[src/rtl/localbp_update_queue.sv]
// localbp_update_queue: queues resolved local-history updates for the BHT write port
// and forwards the newest pending LHR to the fetch-side lookup.
`default_nettype none

module localbp_update_queue #(
    parameter int XLEN  = 64,
    parameter int m     = 6,
    parameter int k     = 10,
    parameter int DEPTH = 4
) (
    input  logic                     clk,
    input  logic                     reset,
    input  logic                     EnqValid,
    input  logic [m-1:0]             EnqIndex,
    input  logic                     EnqTaken,
    input  logic [k-1:0]             EnqLHR,
    output logic                     EnqReady,
    output logic                     Dropped,
    output logic                     WrEn,
    output logic [m-1:0]             WrIndex,
    output logic [k-1:0]             WrLHR,
    input  logic                     WrGrant,
    input  logic [m-1:0]             LookupIndex,
    output logic                     LookupHit,
    output logic [k-1:0]             LookupLHR,
    output logic [$clog2(DEPTH):0]   Count
);

    localparam int PTR_W = $clog2(DEPTH);
    localparam int CNT_W = PTR_W + 1;
    localparam logic [CNT_W-1:0] C_FULL = CNT_W'(DEPTH);

    // XLEN is carried only so all predictor blocks share one parameter list.
    if (XLEN > 0) begin : g_xlen_present
    end

    logic [DEPTH-1:0] valid_q;
    logic [m-1:0]     idx_q [DEPTH];
    logic [k-1:0]     lhr_q [DEPTH];
    logic [PTR_W-1:0] head_q, head_d;
    logic [PTR_W-1:0] tail_q, tail_d;
    logic [CNT_W-1:0] count_q, count_d;

    logic             deq;
    logic             fire;
    logic [k-1:0]     base;
    logic [k-1:0]     new_lhr;
    logic [PTR_W-1:0] enq_pos;
    logic [PTR_W-1:0] lk_pos;

    assign WrEn     = (count_q != '0);
    assign WrIndex  = idx_q[head_q];
    assign WrLHR    = lhr_q[head_q];
    assign deq      = WrEn & WrGrant;
    assign EnqReady = (count_q != C_FULL) | deq;
    assign Dropped  = EnqValid & ~EnqReady;
    assign fire     = EnqValid & EnqReady;
    assign Count    = count_q;
    assign new_lhr  = {EnqTaken, base[k-1:1]};

    // Walk oldest to newest so the last match is the newest pending history.
    always_comb begin
        base    = EnqLHR;
        enq_pos = '0;
        for (int i = 0; i < DEPTH; i++) begin
            enq_pos = head_q + PTR_W'(i);
            if (valid_q[enq_pos] && (idx_q[enq_pos] == EnqIndex)) begin
                base = lhr_q[enq_pos];
            end
        end
    end

    always_comb begin
        LookupHit = 1'b0;
        LookupLHR = '0;
        lk_pos    = '0;
        for (int i = 0; i < DEPTH; i++) begin
            lk_pos = head_q + PTR_W'(i);
            if (valid_q[lk_pos] && (idx_q[lk_pos] == LookupIndex)) begin
                LookupHit = 1'b1;
                LookupLHR = lhr_q[lk_pos];
            end
        end
    end

    always_comb begin
        head_d  = deq  ? head_q + 1'b1 : head_q;
        tail_d  = fire ? tail_q + 1'b1 : tail_q;
        count_d = count_q;
        if (fire && !deq) begin
            count_d = count_q + 1'b1;
        end else if (!fire && deq) begin
            count_d = count_q - 1'b1;
        end
    end

    // When full, head and tail alias; the enqueue write must win over the invalidate.
    always_ff @(posedge clk) begin
        if (reset) begin
            valid_q <= '0;
            head_q  <= '0;
            tail_q  <= '0;
            count_q <= '0;
            for (int i = 0; i < DEPTH; i++) begin
                idx_q[i] <= '0;
                lhr_q[i] <= '0;
            end
        end else begin
            if (deq) begin
                valid_q[head_q] <= 1'b0;
            end
            if (fire) begin
                valid_q[tail_q] <= 1'b1;
                idx_q[tail_q]   <= EnqIndex;
                lhr_q[tail_q]   <= new_lhr;
            end
            head_q  <= head_d;
            tail_q  <= tail_d;
            count_q <= count_d;
        end
    end

endmodule

`default_nettype wire

[config.mk]
export PLATFORM = ihp-sg13g2
export DESIGN_NAME = localbp_update_queue
export DESIGN_NICKNAME = d
export VERILOG_FILES = /design/src/rtl/localbp_update_queue.sv
export SDC_FILE = /design/constraint.sdc
export NUM_CORES = 1
export LEC_CHECK = 0
export BUFFER_PORTS_ARGS = -buffer_cell sg13g2_buf_2
export CAP_MARGIN = 15
export CORE_ASPECT_RATIO = 0.6
export CORE_MARGIN = 20
export CORE_UTILIZATION = 35
export CTS_BUF_LIST = sg13g2_buf_8
export DETAILED_ROUTE_END_ITERATION = 10
export REMOVE_ABC_BUFFERS = 1
export SYNTH_ARGS = -nofsm -noshare
export SYNTH_HDL_FRONTEND = slang
export SYNTH_SLANG_ARGS = --single-unit
[constraint.sdc]
create_clock -name clk -period 4.56 [get_ports clk]
set_input_delay 0.228 -clock clk [delete_from_list [all_inputs] [get_ports clk]]
set_output_delay 0.228 -clock clk [all_outputs]
set_load 0.03 [all_outputs]
[ihp-sg13g2_excerpts/config.mk]
# Excerpt of ihp-sg13g2/config.mk
# The design's config.mk overrides what is set with ?=.
export DONT_USE_CELLS += \
sg13g2_lgcp_1 \
sg13g2_sighold \
sg13g2_slgcp_1 \
sg13g2_dfrbp_2
export MIN_ROUTING_LAYER    ?= Metal2
export MAX_ROUTING_LAYER    ?= Metal5
[ihp-sg13g2_excerpts/tech.lef]
# Excerpt of ihp-sg13g2/lef/sg13g2_tech.lef
LAYER Metal2
  TYPE ROUTING ;
  DIRECTION VERTICAL ;
  PITCH 0.48 ;
  WIDTH 0.20 ;
END Metal2
LAYER Metal3
  TYPE ROUTING ;
  DIRECTION HORIZONTAL ;
  PITCH 0.42 ;
  WIDTH 0.20 ;
END Metal3
LAYER Metal4
  TYPE ROUTING ;
  DIRECTION VERTICAL ;
  PITCH 0.48 ;
  WIDTH 0.20 ;
END Metal4
LAYER Metal5
  TYPE ROUTING ;
  DIRECTION HORIZONTAL ;
  PITCH 0.42 ;
  WIDTH 0.20 ;
END Metal5
# Excerpt of ihp-sg13g2/lef/sg13g2_stdcell.lef
SITE CoreSite
  CLASS CORE ;
  SIZE 0.48 BY 3.78 ;
END CoreSite
[ihp-sg13g2_excerpts/setRC.tcl]
# Excerpt of ihp-sg13g2/setRC.tcl
# Resistance in kohm and capacitance in pF, per um of wire. Final timing uses extracted values instead.
set_layer_rc -layer Metal2 -resistance 2.53519E-03 -capacitance 1.69121E-04
set_layer_rc -layer Metal3 -resistance 1.54329E-03 -capacitance 1.82832E-04
set_layer_rc -layer Metal4 -resistance 6.31424E-04 -capacitance 1.66454E-04
set_layer_rc -layer Metal5 -resistance 6.84051E-04 -capacitance 8.57431E-05
set_wire_rc -signal -resistance 2.07259E-03 -capacitance 1.73072E-04
set_wire_rc -clock -resistance 2.48603E-03 -capacitance 1.44812E-04
[ihp-sg13g2_excerpts/cells.lib]
/* Excerpt of the cell library that the flow read, with its values unchanged. It holds, for a
   selection of cell families, the type with the most total area after synthesis of run 1. It also
   covers part of the worst setup path after layout of run 1. Delay tables are given for some arcs
   of that path, cut to the rows and columns near its slews and loads. Of an arc's conditions, only
   those that set its delay on the path are kept. The other tables are samples, cut to their first
   index points. Other cells, attributes and tables are omitted. */
/* ihp-sg13g2/lib/sg13g2_stdcell_typ_1p20V_25C.lib */
library (sg13g2_stdcell_typ_1p20V_25C) {
  delay_model : table_lookup;
  capacitive_load_unit (1,pf);
  leakage_power_unit : "1pW";
  time_unit : "1ns";
  voltage_unit : "1V";
  nom_temperature : 25;
  nom_voltage : 1.2;
  operating_conditions (sg13g2_stdcell_typ_1p20V_25C) {
    process : 1;
    temperature : 25;
    voltage : 1.2;
  }
  power_lut_template (POWER_7x7ds1) {
    variable_1 : input_transition_time;
    variable_2 : total_output_net_capacitance;
  }
  lu_table_template (TIMING_DELAY_7x7ds1) {
    variable_1 : input_net_transition;
    variable_2 : total_output_net_capacitance;
  }
  power_lut_template (passive_POWER_7x1ds1) {
    variable_1 : input_transition_time;
  }
  cell (sg13g2_a221oi_1) {
    area : 14.5152;
    pin (Y) {
      direction : "output";
      function : "!((A1*A2)+(B1*B2)+C1)";
      timing () {
        related_pin : "B2";
        timing_sense : negative_unate;
        timing_type : combinational;
        when : "(A1 * !A2 * B1 * !C1)";
        cell_rise (TIMING_DELAY_7x7ds1) {
          index_1 ("0.0186, 0.0966, 0.174");
          index_2 ("0.001, 0.0234");
          values ( \
            "0.107336, 0.3069", \
            "0.136267, 0.33759", \
            "0.157489, 0.364341" \
          );
        }
      }
    }
    pin (A1) {
      direction : "input";
      capacitance : 0.00296655;
    }
    pin (A2) {
      direction : "input";
      capacitance : 0.00300247;
    }
    pin (B1) {
      direction : "input";
      capacitance : 0.00292453;
    }
    pin (B2) {
      direction : "input";
      capacitance : 0.00302059;
    }
    pin (C1) {
      direction : "input";
      capacitance : 0.0028559;
    }
  }
  cell (sg13g2_buf_1) {
    area : 7.2576;
    pin (X) {
      direction : "output";
      function : "A";
      timing () {
        related_pin : "A";
        timing_sense : positive_unate;
        timing_type : combinational;
        cell_rise (TIMING_DELAY_7x7ds1) {
          index_1 ("0.0186, 0.0966, 0.174");
          index_2 ("0.039, 0.0648, 0.108, 0.18");
          values ( \
            "0.158891, 0.230819, 0.350969, 0.551218", \
            "0.192875, 0.26469, 0.385024, 0.585176", \
            "0.214343, 0.286279, 0.406452, 0.606907" \
          );
        }
      }
    }
    pin (A) {
      direction : "input";
      capacitance : 0.00226339;
    }
  }
  cell (sg13g2_dfrbpq_1) {
    area : 48.9888;
    cell_leakage_power : 510.516;
    pin (Q) {
      direction : "output";
      function : "IQ";
    }
    pin (CLK) {
      direction : "input";
      capacitance : 0.00276968;
      internal_power () {
        rise_power (passive_POWER_7x1ds1) {
          index_1 ("0.0186, 0.0966, 0.174");
          values ( \
            "0.0110468, 0.0106605, 0.0106869" \
          );
        }
      }
    }
    pin (D) {
      direction : "input";
      capacitance : 0.00141962;
    }
    pin (RESET_B) {
      direction : "input";
      capacitance : 0.00508666;
    }
    ff (IQ,IQN) {
      clear : "RESET_B'";
      clocked_on : "CLK";
      next_state : "D";
    }
  }
  cell (sg13g2_mux4_1) {
    area : 38.1024;
    cell_leakage_power : 464.975;
    pin (X) {
      direction : "output";
      function : "(A0*(!S0*!S1))+(A1*(S0*!S1))+(A2*(!S0*S1))+(A3*(S0*S1))";
      timing () {
        related_pin : "S0";
        timing_sense : negative_unate;
        timing_type : combinational;
        when : "(A2 * !A3 * S1)";
        cell_fall (TIMING_DELAY_7x7ds1) {
          index_1 ("0.0966, 0.174, 0.3294");
          index_2 ("0.001, 0.0234");
          values ( \
            "0.234428, 0.315231", \
            "0.259685, 0.3404", \
            "0.296848, 0.377372" \
          );
        }
      }
      internal_power () {
        related_pin : "S1";
        rise_power (POWER_7x7ds1) {
          index_1 ("0.0186, 0.0966, 0.174");
          index_2 ("0.001, 0.0234");
          values ( \
            "0.00743647, 0.00773567", \
            "0.00772987, 0.00809227", \
            "0.00800182, 0.00827592" \
          );
        }
      }
    }
    pin (A0) {
      direction : "input";
      capacitance : 0.0027824;
    }
    pin (A1) {
      direction : "input";
      capacitance : 0.00275974;
    }
    pin (A2) {
      direction : "input";
      capacitance : 0.00278105;
    }
    pin (A3) {
      direction : "input";
      capacitance : 0.00284281;
    }
    pin (S0) {
      direction : "input";
      capacitance : 0.00824878;
    }
    pin (S1) {
      direction : "input";
      capacitance : 0.00501805;
    }
  }
  cell (sg13g2_nand2_1) {
    area : 7.2576;
    cell_leakage_power : 81.2456;
    pin (Y) {
      direction : "output";
      function : "!(A*B)";
    }
    pin (A) {
      direction : "input";
      capacitance : 0.00288593;
    }
    pin (B) {
      direction : "input";
      capacitance : 0.00297812;
    }
  }
  cell (sg13g2_nor2b_1) {
    area : 9.072;
    pin (Y) {
      direction : "output";
      function : "!(A+!B_N)";
      timing () {
        related_pin : "A";
        timing_sense : negative_unate;
        timing_type : combinational;
        cell_fall (TIMING_DELAY_7x7ds1) {
          index_1 ("0.3294, 0.6408, 1.263");
          index_2 ("0.001, 0.0234");
          values ( \
            "0.0687593, 0.205549", \
            "0.0872191, 0.280762", \
            "0.108967, 0.384378" \
          );
        }
      }
    }
    pin (A) {
      direction : "input";
      capacitance : 0.00292348;
    }
    pin (B_N) {
      direction : "input";
      capacitance : 0.00226593;
    }
  }
  cell (sg13g2_o21ai_1) {
    area : 9.072;
    cell_leakage_power : 126.64;
    pin (Y) {
      direction : "output";
      function : "!((A1+A2)*B1)";
    }
    pin (A1) {
      direction : "input";
      capacitance : 0.00337155;
    }
    pin (A2) {
      direction : "input";
      capacitance : 0.0033406;
    }
    pin (B1) {
      direction : "input";
      capacitance : 0.00320963;
    }
  }
  cell (sg13g2_xnor2_1) {
    area : 14.5152;
    pin (Y) {
      direction : "output";
      function : "!(A^B)";
      timing () {
        related_pin : "B";
        timing_sense : non_unate;
        timing_type : combinational;
        cell_rise (TIMING_DELAY_7x7ds1) {
          index_1 ("0.0186, 0.0966, 0.174");
          index_2 ("0.001, 0.0234, 0.039");
          values ( \
            "0.04714, 0.18021, 0.270233", \
            "0.0754391, 0.216223, 0.306536", \
            "0.0931871, 0.250497, 0.341779" \
          );
        }
      }
    }
    pin (A) {
      direction : "input";
      capacitance : 0.00562179;
    }
    pin (B) {
      direction : "input";
      capacitance : 0.00508831;
    }
  }
}
After elaboration in Yosys (flattened, before gate mapping)
Memory sizes are Yosys's and may differ from the RTL's. A register that Yosys moved wholly into a read port is not among the register bits.
Cells that the tools add are included.

cells by class
  add/sub/neg operators = 6
  $lt $le $gt $ge = 7
  equal/unequal tests = 9
  multiplexer cells = 44
  bitwise operators = 8
  reductions and logical operators = 18

operator list
  cell                 number
  $mux 10              9
  $eq 6x6->1           8
  $mux 1               17
  $lt 2x3->1 const B   5
  $logic_and 1x1->1    12
  $mux 2               6
  $mux 4               3
  $reduce_or 10->1     1
  $bmux 1 s2           4
  $mux 3               2
  $mux 6               1
  $reduce_or 6->1      1
  $add 2x1->2 const B  2
  $add 2x2->2 const B  2
  $and 4x4->4          1
  $demux 1 s2          2
  $ge 2x1->1 const B   2
  $not 4->4            1
  $or 4x4->4           1
  $add 3x1->3 const B  1
  $and 1x1->1          3
  $ne 3x3->1 const B   1
  $reduce_bool 3->1    1
  $sub 3x1->3 const B  1
  4 further kinds      5

word-level totals
  flip-flop bits (word level) = 11
  memory bits (writable) = 64
  bits of input ports = 27
  logic and storage cells = 98
  memories = 2

memory list
  memory  depth  bits a word  rd ports  clocked after Yosys merged registers in  write ports  line  RTL
  lhr_q   4      10           4         1                                        4            39    logic [k-1:0] lhr_q [DEPTH];
  idx_q   4      6            4         1                                        4            38    logic [m-1:0] idx_q [DEPTH];

Longest topological paths before layout
Gate-level depths: netlist of run 1.

  depth in word-level cells = 10
  gate-level depth with buffers = 11
  gate-level depth less buffers = 7

Worst setup path before layout of run 1
No wires, ideal clock.

  path type = register to output
  from = register with a tool-made name
  to = output port LookupLHR[1]
  arrival = 1712 ps
  path slack = 2620 ps
  cell stages (with the launch flop) = 10
  path buffers = 2
  path through = dfrbpq_1 buf_16 mux4_1 xnor2_1 nand4_1 nor4_2 nor2b_1 buf_2 a22oi_1 a221oi_1

RTL lines
  item           line  RTL
  end, declared  25    output logic [k-1:0] LookupLHR,

Worst setup path in the final report of run 1
  from = register head_q[0]
  to = output port LookupLHR[4]

between the ends
  cells in the longest elaborated chain, start to end = 7
  elaborated cells between the ends (all ways) = 24
  those cells by class = add/sub: 3; eq/ne: 3; mux: 12; reduce/logical: 4; memory: 2

RTL lines
  item                                                 line    RTL
  start, declared                                      40      logic [PTR_W-1:0] head_q, head_d;
  start signal, assigned                               101     head_q <= '0;
  start signal, assigned                               117     head_q <= head_d;
  $add 2x1->2 / $bmux 1 s2 (equally long branches)     78, 79
  $mem_v2 4x6 (tied with other cells)                  -
  $eq 6x6->1 (tied with other cells)                   79      if (valid_q[lk_pos] && (idx_q[lk_pos] == LookupIndex)) begin
  $logic_and 1x1->1 / $mux 10 (equally long branches)  79
  $mux 10 (2 in series)                                79
  $mux 10 *                                            79

Every way passes the cells marked *; elsewhere a longest branch is shown, timed or not. The select of a mux whose other input is x is not followed.

The excerpt's cells in the synthesized netlist of run 1
instances and area
  cell                           number  area of all instances (sq um)
  dfrbpq_1                       77      3772.1
  mux4_1                         49      1867.0
  o21ai_1                        69      626.0
  nand2_1                        85      616.9
  xnor2_1                        33      479.0
  a221oi_1                       22      319.3
  buf_1                          40      290.3
  nor2b_1                        21      190.5
  types not in the excerpt (29)  259     2871.4
  all cells                      655     11032.6

Slew, load and delay along the final worst setup path of run 1
With extracted wires. A load is pins plus wire; the timer also models wire resistance, so a delay can differ from the table's value at that load.

launch
  path type = register to output
  clock arrival at the launching flip-flop = 0.2328 ns

arcs
  cell      pins    edge in and out  wire delay to the input (ns)  input transition (ns)  load (pF)  cell delay (ns)
  dfrbpq_1  CLK->Q  rise->rise       0.0000                        0.0312                 0.0591     0.3262
  buf_2     A->X    rise->rise       0.0015                        0.2436                 0.0765     0.2484
  buf_1     A->X    rise->rise       0.0021                        0.1627                 0.0773     0.3171
  mux4_1    S0->X   rise->fall       0.0010                        0.3180                 0.0208     0.3652
  xnor2_1   B->Y    fall->rise       0.0003                        0.1015                 0.0070     0.1148
  nand4_1   A->Y    rise->fall       0.0001                        0.0971                 0.0042     0.1103
  nor4_1    D->Y    fall->rise       0.0000                        0.0926                 0.0366     0.5205
  nor2b_1   A->Y    rise->fall       0.0006                        0.6452                 0.0228     0.2763
  buf_1     A->X    fall->fall       0.0001                        0.2118                 0.0409     0.2096
  a221oi_1  B2->Y   fall->rise       0.0011                        0.1328                 0.0100     0.2276
  buf_2     A->X    rise->rise       0.0002                        0.1904                 0.0342     0.1740

at the end point
  arrival = 3.1305 ns
  data required time = 4.3320 ns
  path slack = 1.2015 ns

==> results_dict.tcl, run 1 <==
set metrics [dict create \
    status "finished, violations left" \
    violations "max-fanout violations" \
    hold_path_class "in2reg" \
    power_leakage_nw 1170 \
    postCtsSetupBuffers 0 \
    ant_nets 0 \
    required_ns 4.33 \
    final_max_slew_viol_count 0 \
    antenna_found_initial 0 \
    clock_path_buffers 2 \
    startpoint_type "register" \
    setup_viol 0 \
    fill_cells 1899 \
    clock-sinks 77 \
    cts_made_buffers 17 \
    grt_pass1_wl_um 40200 \
    path_class "reg2out" \
    die_area_mm2 0.0478 \
    r2r_end "lhr_q[0][5]$_SDFFCE_PN0P_" \
    synth_warnings 1 \
    min_to "lhr_q[0][9]$_SDFFCE_PN0P_" \
    drtIter0Drc 287 \
    rsz0062_at_grt "false" \
    ys_ff_latch 77 \
    grt_pass1_vias 5553 \
    vias 5264 \
    finClkSkew_ns 0.00853 \
    clk_pin_slew_ns 0.03 \
    core-area_mm2 0.0303 \
    hpwl_um 21600 \
    pin_count 60 \
    synthMostInstantiatedCell "nand2_1" \
    reg2reg_slack_ns 1.58 \
    die_h_um 178 \
    vias_per_cell 6.56 \
    avgSynthCellArea_um2 16.8 \
    slew_headroom_pct 71.6 \
    clk_latency_ns 0.24 \
    maxCapViolCount 0 \
    synth_cells 655 \
    path_max_fanout 8 \
    dr.pass1.iters 5 \
    power_density_mw_per_mm2 146 \
    reg2regPathDepth 12 \
    vdd_ir_drop_max_mv 2.10 \
    min_path_cells 3 \
    final_nets 828 \
    arrival_ns 3.13 \
    synth_common_cells "nand2_1 (85), dfrbpq_1 (77), o21ai_1 (69)" \
    drive_gt1_share_pct 10.5 \
    hold_buffers 0 \
    layout_min_cycle_time_ns 3.36 \
    taps 0 \
    grt_max_degree 17 \
    r2r-start "head_q[1]$_SDFFE_PP0P_" \
    ys_seq_area_share_pct 34.2 \
    place_congestion 0.518 \
    grt_overflow_total 0 \
    worst_slew_pin_slew_ns 0.712 \
    ys_dominant_reg_cell "dfrbpq_1" \
    wire_per_inst_um 33.7 \
    die_w_um 269 \
    synth.distinct_cells 37 \
    finalHoldViolations 0 \
    synth_top_area_share_pct 34.2 \
    cts_resized 0 \
    root_buffer "buf_8" \
    synthToLayoutAreaGrowth_pct 10.7 \
    initial_core_util_pct 36.4 \
    rows 35 \
    crit_path_end_kind "output port" \
    synth_area_mm2 0.0110 \
    grt_usage_pct 7.54 \
    antenna_cells 0 \
    h-tree-depth 4 \
    synthTopCellsByArea "dfrbpq_1 (34%), mux4_1 (17%), o21ai_1 (5.7%)" \
    route.final.wire_length_um 27000 \
    hold_start "EnqTaken" \
    portBuffers 58 \
    drc_errors 0 \
    cts_tree "built" \
    fmax_ghz 0.298 \
    drv_fanout 1 \
    setup_tns_ns 0 \
    utilization_pct 40.3 \
    fin_crit_sh_pct 73.7 \
    yosys.area.top_type "dfrbpq_1" \
]
[worst max path at each step]
stage | from | to | slack [ns] | depth (start not counted)
global route | head_q[0]$_SDFFE_PP0P_ | LookupLHR[4] | 1.0 | 10
CTS | head_q[0]$_SDFFE_PP0P_ | LookupLHR[5] | 1.20 | 10
floorplan | head_q[0]$_SDFFE_PP0P_ | LookupLHR[1] | 1.20 | 6
detailed placement | head_q[0]$_SDFFE_PP0P_ | LookupLHR[5] | 1.49 | 10
global placement | head_q[0]$_SDFFE_PP0P_ | LookupLHR[5] | 1.57 | 10
finish | head_q[0]$_SDFFE_PP0P_ | LookupLHR[4] | 1.20 | 10
[area by class of cell]
type / count / area (um2) / area share, %
Tie cell: 77 / 559 / 4.58
Clock buffer: 17 / 401 / 3.28
Multi-Input combinational cell: 480 / 6330 / 51.8
Clock inverter: 3 / 16.3 / 0.134
Timing Repair Buffer: 121 / 985 / 8.07
Inverter: 27 / 149 / 1.22
Sequential cell: 77 / 3770 / 30.9
[report_power, final]
part | switching [W] | internal (W)
Sequential | 0.0000242 | 0.000951
Combinational | 0.000173 | 0.000156
Clock | 0.000202 | 0.000273
Total | 0.000399 | 0.00138
[routing by layer]
layer | wire length (um) | up-vias | global-route usage (%)
Metal1 | - | 2703 | -
Metal2 | 11600 | 2434 | 14.9
Metal3 | 14700 | 119 | 15.0
Metal4 | 557 | 8 | 0
Metal5 | 180 | - | 0.129
[metrics by stage]
stage	hold slack, ns	setup slack, ns	std cells	cell area [um2]	power, W
final	0.202	1.20	802	12200	0.00178
after detailed placement	0.306	1.49	782	11800	0.00131
after global routing	0.187	0.999	802	12200	0.00184
after global placement	0.300	1.57	782	11800	0.00131
after floorplan	0.280	1.20	661	10800	0.00122
after CTS	0.177	1.20	802	12200	0.00178
[cells in the final DEF, fill, tap and decap left out, types with 21 or more instances in the layout]
cell type,n
o21ai_1,69
inv_1,29
xnor2_1,33
a221oi_1,22
mux4_1,49
buf_2,59
tiehi,77
buf_1,62
nand2_1,85
nor2b_1,21
a21oi_1,41
dfrbpq_1,77
[registers in the layout (all words and copies together), names as in the netlist, named ones only]
name     count
idx_q       24
head_q       2
lhr_q       40
valid_q      4
tail_q       2
Count        3
[cells by family after synthesis]
family	Yosys count	synth area share, %
and+or+nand+nor	208	16.7
DFF	77	34.2
buffers and inverters	97	8.35
AOI/OAI and AO/OA	154	14.2
muxes	66	19.7
xor gates and xnor gates	52	6.84
other	1	0.0658
[worst max-delay path, stage by stage (launching register included)]
cell and delay, ns:
dfrbpq_1 0.33, buf_2 0.25, buf_1 0.32, mux4_1 0.37, xnor2_1 0.11, nand4_1 0.11, nor4_1 0.52, nor2b_1 0.28
buf_1 0.21, a221oi_1 0.23, buf_2 0.17
Note: power is estimated with default switching activity, not from simulation.
==> run 2: changes to the inputs <==
- clock period: 4.56 -> 2.9 ns (I/O delays scaled with it)
==> results_dict.tcl, run 2 (synthesized netlist as in run 1, its figures left out) <==
set metrics [dict create \
    finClkSkew_ns 0.00938 \
    regArea_mm2 0.00377 \
    final_max_slew_viol_count 0 \
    clock_path_buffers 2 \
    grt_usage_pct 7.50 \
    r2r_end "lhr_q[0][5]$_SDFFCE_PN0P_" \
    hold_path_class "in2reg" \
    drc_errors 0 \
    fill_cells 1913 \
    final_common_cell "nand2_1" \
    path_common_cell "buf_2" \
    route.final.wire_length_um 27100 \
    hold_ws_ns 0.116 \
    largest-register "lhr_q" \
    slowest_stage "mux4_1" \
    dp_cells 785 \
    maxCapViolCount 0 \
    die_h_um 178 \
    stdcell_count 805 \
    synthToLayoutAreaGrowth_pct 11.0 \
    crit_path_end_kind "output port" \
    postCtsSetupBuffers 0 \
    hold_buffers 0 \
    layout_min_cycle_time_ns 2.72 \
    dr.pass1.iters 5 \
    fin_crit_sh_pct 93.9 \
    grt_overflow_total 0 \
    vias 5340 \
    crit_family "simple AND/OR/NAND/NOR gates" \
    largest_register_ffs 40 \
    place_congestion 0.509 \
    violations "max-fanout violations" \
    grt_max_degree 17 \
    vias_per_cell 6.63 \
    wire_per_inst_um 33.7 \
    vdd_ir_drop_max_mv 2.49 \
    path_max_fanout 6 \
    fmax_ghz 0.367 \
    pin_count 60 \
    drive_gt1_share_pct 10.9 \
    timing.critical_path.cells "buf_2, mux4_1, xnor2_1, nand4_1, nor4_2, nor2b_2, buf_1, a22oi_1, a221oi_1, buf_2" \
    hpwl_um 21500 \
    initial_core_util_pct 36.4 \
    required_ns 2.76 \
    clock-sinks 77 \
    cts_made_buffers 17 \
    grt_pass1_wl_um 40200 \
    antenna_cells 0 \
    die_area_mm2 0.0478 \
    clk_latency_ns 0.24 \
    reg_top3 "lhr_q (40), idx_q (24), valid_q (4)" \
    power.total_w 0.00280 \
    endpoint "LookupLHR[1]" \
    drv_fanout 1 \
    r2r-start "head_q[0]$_SDFFE_PP0P_" \
    finalHoldViolations 0 \
    antenna_found_initial 0 \
    grt_pass1_vias 5597 \
    setup_viol 0 \
    multi_input_area_mm2 0.00634 \
    rsz0062_at_grt "false" \
    h-tree-depth 4 \
    rows 35 \
    cts_tree "built" \
    clk_pin_slew_ns 0.03 \
    arrival_ns 2.58 \
    cts_resized 0 \
    reg2regPathDepth 11 \
    core-area_mm2 0.0303 \
    utilization_pct 40.4 \
    layout_common_cells "nand2_1 (85), dfrbpq_1 (77), tiehi (77)" \
    critical_path_depth 10 \
    portBuffers 58 \
    die_w_um 269 \
    slew_headroom_pct 72.3 \
    startpoint_type "register" \
    path_class "reg2out" \
    cpPeakStageDelay_ns 0.34 \
    final_nets 831 \
    reg2reg_slack_ns 0.43 \
    ant_nets 0 \
    taps 0 \
    drtIter0Drc 375 \
    power_density_mw_per_mm2 228 \
    path_buf_inv 3 \
    power_leakage_nw 1170 \
    status "finished, violations left" \
    root_buffer "buf_8" \
    worst_slew_pin_slew_ns 0.694 \
]
-- run 2: layout make-up --
| type | count | share of cell area (%) |
|---|---|---|
| Clock buffer | 17 | 3.27 |
| Clock inverter | 3 | 0.133 |
| Inverter | 27 | 1.21 |
| Multi-Input combinational cell | 480 | 51.7 |
| Sequential cell | 77 | 30.8 |
| Tie cell | 77 | 4.56 |
| Timing Repair Buffer | 124 | 8.31 |
-- run 2: stage by stage --
step / area (um2) / setup slack [ns] / setup TNS (ns)
after detailed placement: 11800 / 0.390 / 0
final: 12300 / 0.177 / 0
after floorplan: 10800 / -0.373 / -3.78
after CTS: 12200 / 0.106 / 0
after global placement: 11800 / 0.411 / 0
after global routing: 12300 / 0.0253 / 0
-- run 2: how the worst min path moves through the flow --
stage / slack (ns) / startpoint / end / cells after the start
6_report: 0.12 / EnqTaken / lhr_q[0][9]$_SDFFCE_PN0P_ / 3
3_5_place_dp: 0.31 / lhr_q[2][4]$_SDFFCE_PN0P_ / lhr_q[2][4]$_SDFFCE_PN0P_ / 2
4_1_cts: 0.09 / EnqTaken / lhr_q[0][9]$_SDFFCE_PN0P_ / 3
2_1_floorplan: 0.20 / reset / register / 1
5_1_grt: 0.10 / EnqTaken / lhr_q[0][9]$_SDFFCE_PN0P_ / 3
3_3_place_gp: 0.30 / lhr_q[2][3]$_SDFFCE_PN0P_ / lhr_q[2][3]$_SDFFCE_PN0P_ / 2
-- run 2: worst reg2reg max path, delay by kind of cell, from the launching register on --
kind	cells	stage delay, ns
flip-flops	1	0.35
multiplexers	1	0.20
AO/OA/AOI/OAI	2	0.55
AND/OR/NAND/NOR	3	0.43
buffers and inverters	4	0.67
XOR/XNOR	1	0.11
-- run 2: layer usage --
layer   routed length [um]  GRT usage [%]  part of all wire (%)
Metal5                 101              0                  0.37
Metal4                 751              0                   2.8
Metal3               14700           14.9                    54
Metal2               11600           15.1                    43
-- run 2: report_power, final --
group / switching, W / internal [W]
logic: 0.000271 / 0.000246
registers: 0.0000407 / 0.00150
clock network: 0.000312 / 0.000430
==> run 3: changes to the inputs <==
- RECOVER_POWER: unset -> 25
==> results_dict.tcl, run 3 (synthesized netlist as in run 1, its figures left out) <==
set metrics [dict create \
    slowest_stage "mux4_1" \
    grt_max_degree 17 \
    violations "max-fanout violations" \
    power_density_mw_per_mm2 229 \
    final_nets 831 \
    clk_latency_ns 0.24 \
    fin_area_mm2 0.0122 \
    drc_errors 0 \
    route.final.wire_length_um 27100 \
    ant_nets 0 \
    synthToLayoutAreaGrowth_pct 10.8 \
    grt_usage_pct 7.50 \
    die_w_um 269 \
    root_buffer "buf_8" \
    initial_core_util_pct 36.4 \
    layout_common_cells "nand2_1 (85), dfrbpq_1 (77), tiehi (77)" \
    antenna_cells 0 \
    hold_path_class "in2reg" \
    required_ns 2.76 \
    clock-sinks 77 \
    setup_viol 0 \
    crit_path_end_kind "output port" \
    path_class "reg2out" \
    grt_pass1_vias 5597 \
    path_common_cell "buf_2" \
    taps 0 \
    dr.pass1.iters 5 \
    die_area_mm2 0.0478 \
    portBuffers 58 \
    pin_count 60 \
    clk_pin_slew_ns 0.03 \
    path_buf_inv 3 \
    path_max_fanout 6 \
    fmax_ghz 0.365 \
    final_max_slew_viol_count 0 \
    drtIter0Drc 349 \
    rsz0062_at_grt "false" \
    worst_slew_pin_slew_ns 0.713 \
    vias_per_cell 6.62 \
    die_h_um 178 \
    hold_buffers 0 \
    power_leakage_nw 1170 \
    utilization_pct 40.4 \
    vdd_ir_drop_max_mv 2.49 \
    power.total_w 0.00280 \
    final_common_cell "nand2_1" \
    grt_pass1_wl_um 40200 \
    startpoint_type "register" \
    cts_tree "built" \
    cpPeakStageDelay_ns 0.34 \
    hold_start "EnqTaken" \
    crit_family "simple AND/OR/NAND/NOR gates" \
    antenna_found_initial 0 \
    grt_overflow_total 0 \
    layout_min_cycle_time_ns 2.74 \
    wire_per_inst_um 33.7 \
    hold_ws_ns 0.116 \
    timing.critical_path.cells "buf_2, mux4_1, xnor2_1, nand4_1, nor4_2, nor2b_2, buf_1, a22oi_1, a221oi_1, buf_2" \
    drive_gt1_share_pct 9.69 \
    clock_path_buffers 2 \
    finalHoldViolations 0 \
    status "finished, violations left" \
    largest-register "lhr_q" \
    slew_headroom_pct 71.6 \
    maxCapViolCount 0 \
    reg_top3 "lhr_q (40), idx_q (24), valid_q (4)" \
    arrival_ns 2.60 \
    h-tree-depth 4 \
    hpwl_um 21500 \
    largest_register_ffs 40 \
    finClkSkew_ns 0.00948 \
    rows 35 \
    vias 5332 \
    core-area_mm2 0.0303 \
    setup_tns_ns 0 \
    fin_crit_sh_pct 94.6 \
    place_area_mm2 0.0118 \
    drv_fanout 1 \
    cts_made_buffers 17 \
    place_congestion 0.509 \
]
[run 3: changes by cell type in the layout (fill, tap and decap cells not counted)]
cell     change
a21oi_2      -1
buf_2        -9
buf_1        +9
a21oi_1      +1
[run 3: through the flow]
stage / setup slack (ns) / std cells
finish: 0.157 / 805
global route: 0.0254 / 805
CTS: 0.106 / 805
detailed placement: 0.390 / 785
global placement: 0.411 / 785
floorplan: -0.373 / 661
[run 3: final timing paths]
check | to | slack [ns] | depth (start not counted)
min | lhr_q[0][9]$_SDFFCE_PN0P_ | 0.12 | 3
max | LookupLHR[1] | 0.16 | 10
min reg2reg | lhr_q[2][4]$_SDFFCE_PN0P_ | 0.31 | 2
max reg2reg | lhr_q[0][8]$_SDFFCE_PN0P_ | 0.40 | 9
[run 3: layout make-up]
type	count	area, um2
inverters	27	149
clock inverters	3	16.3
tie cells	77	559
repair buffers	124	1000
clock buffers	17	401
flip-flops and latches	77	3770
fillers	1918	18100
multi-input cells	480	6330
[run 3: tightest hold or removal path, cell delays in order]
cell and delay (ns):
buf_2 0.08, nand2_1 0.04, a21oi_1 0.05
[run 3: where the power goes]
group          internal (W)  switching [W]
clock network      0.000430       0.000313
registers           0.00150      0.0000409
logic              0.000244       0.000271
[run 3: per-layer routing]
| metal | GRT usage, % | wire length [um] | up-vias | part of all wire (%) |
|---|---|---|---|---|
| Metal1 | - | - | 2710 | - |
| Metal2 | 15.1 | 11700 | 2482 | 43 |
| Metal3 | 14.9 | 14800 | 136 | 55 |
| Metal4 | 0 | 597 | 4 | 2.2 |
| Metal5 | 0 | 11 | - | 0.041 |
[run 3: repair_timing]
action / 4_1_cts / 5_1_grt
gates resized for setup: 0 / 1
setup buffers: 0 / 0
setup endpoints to repair: 0 / 6
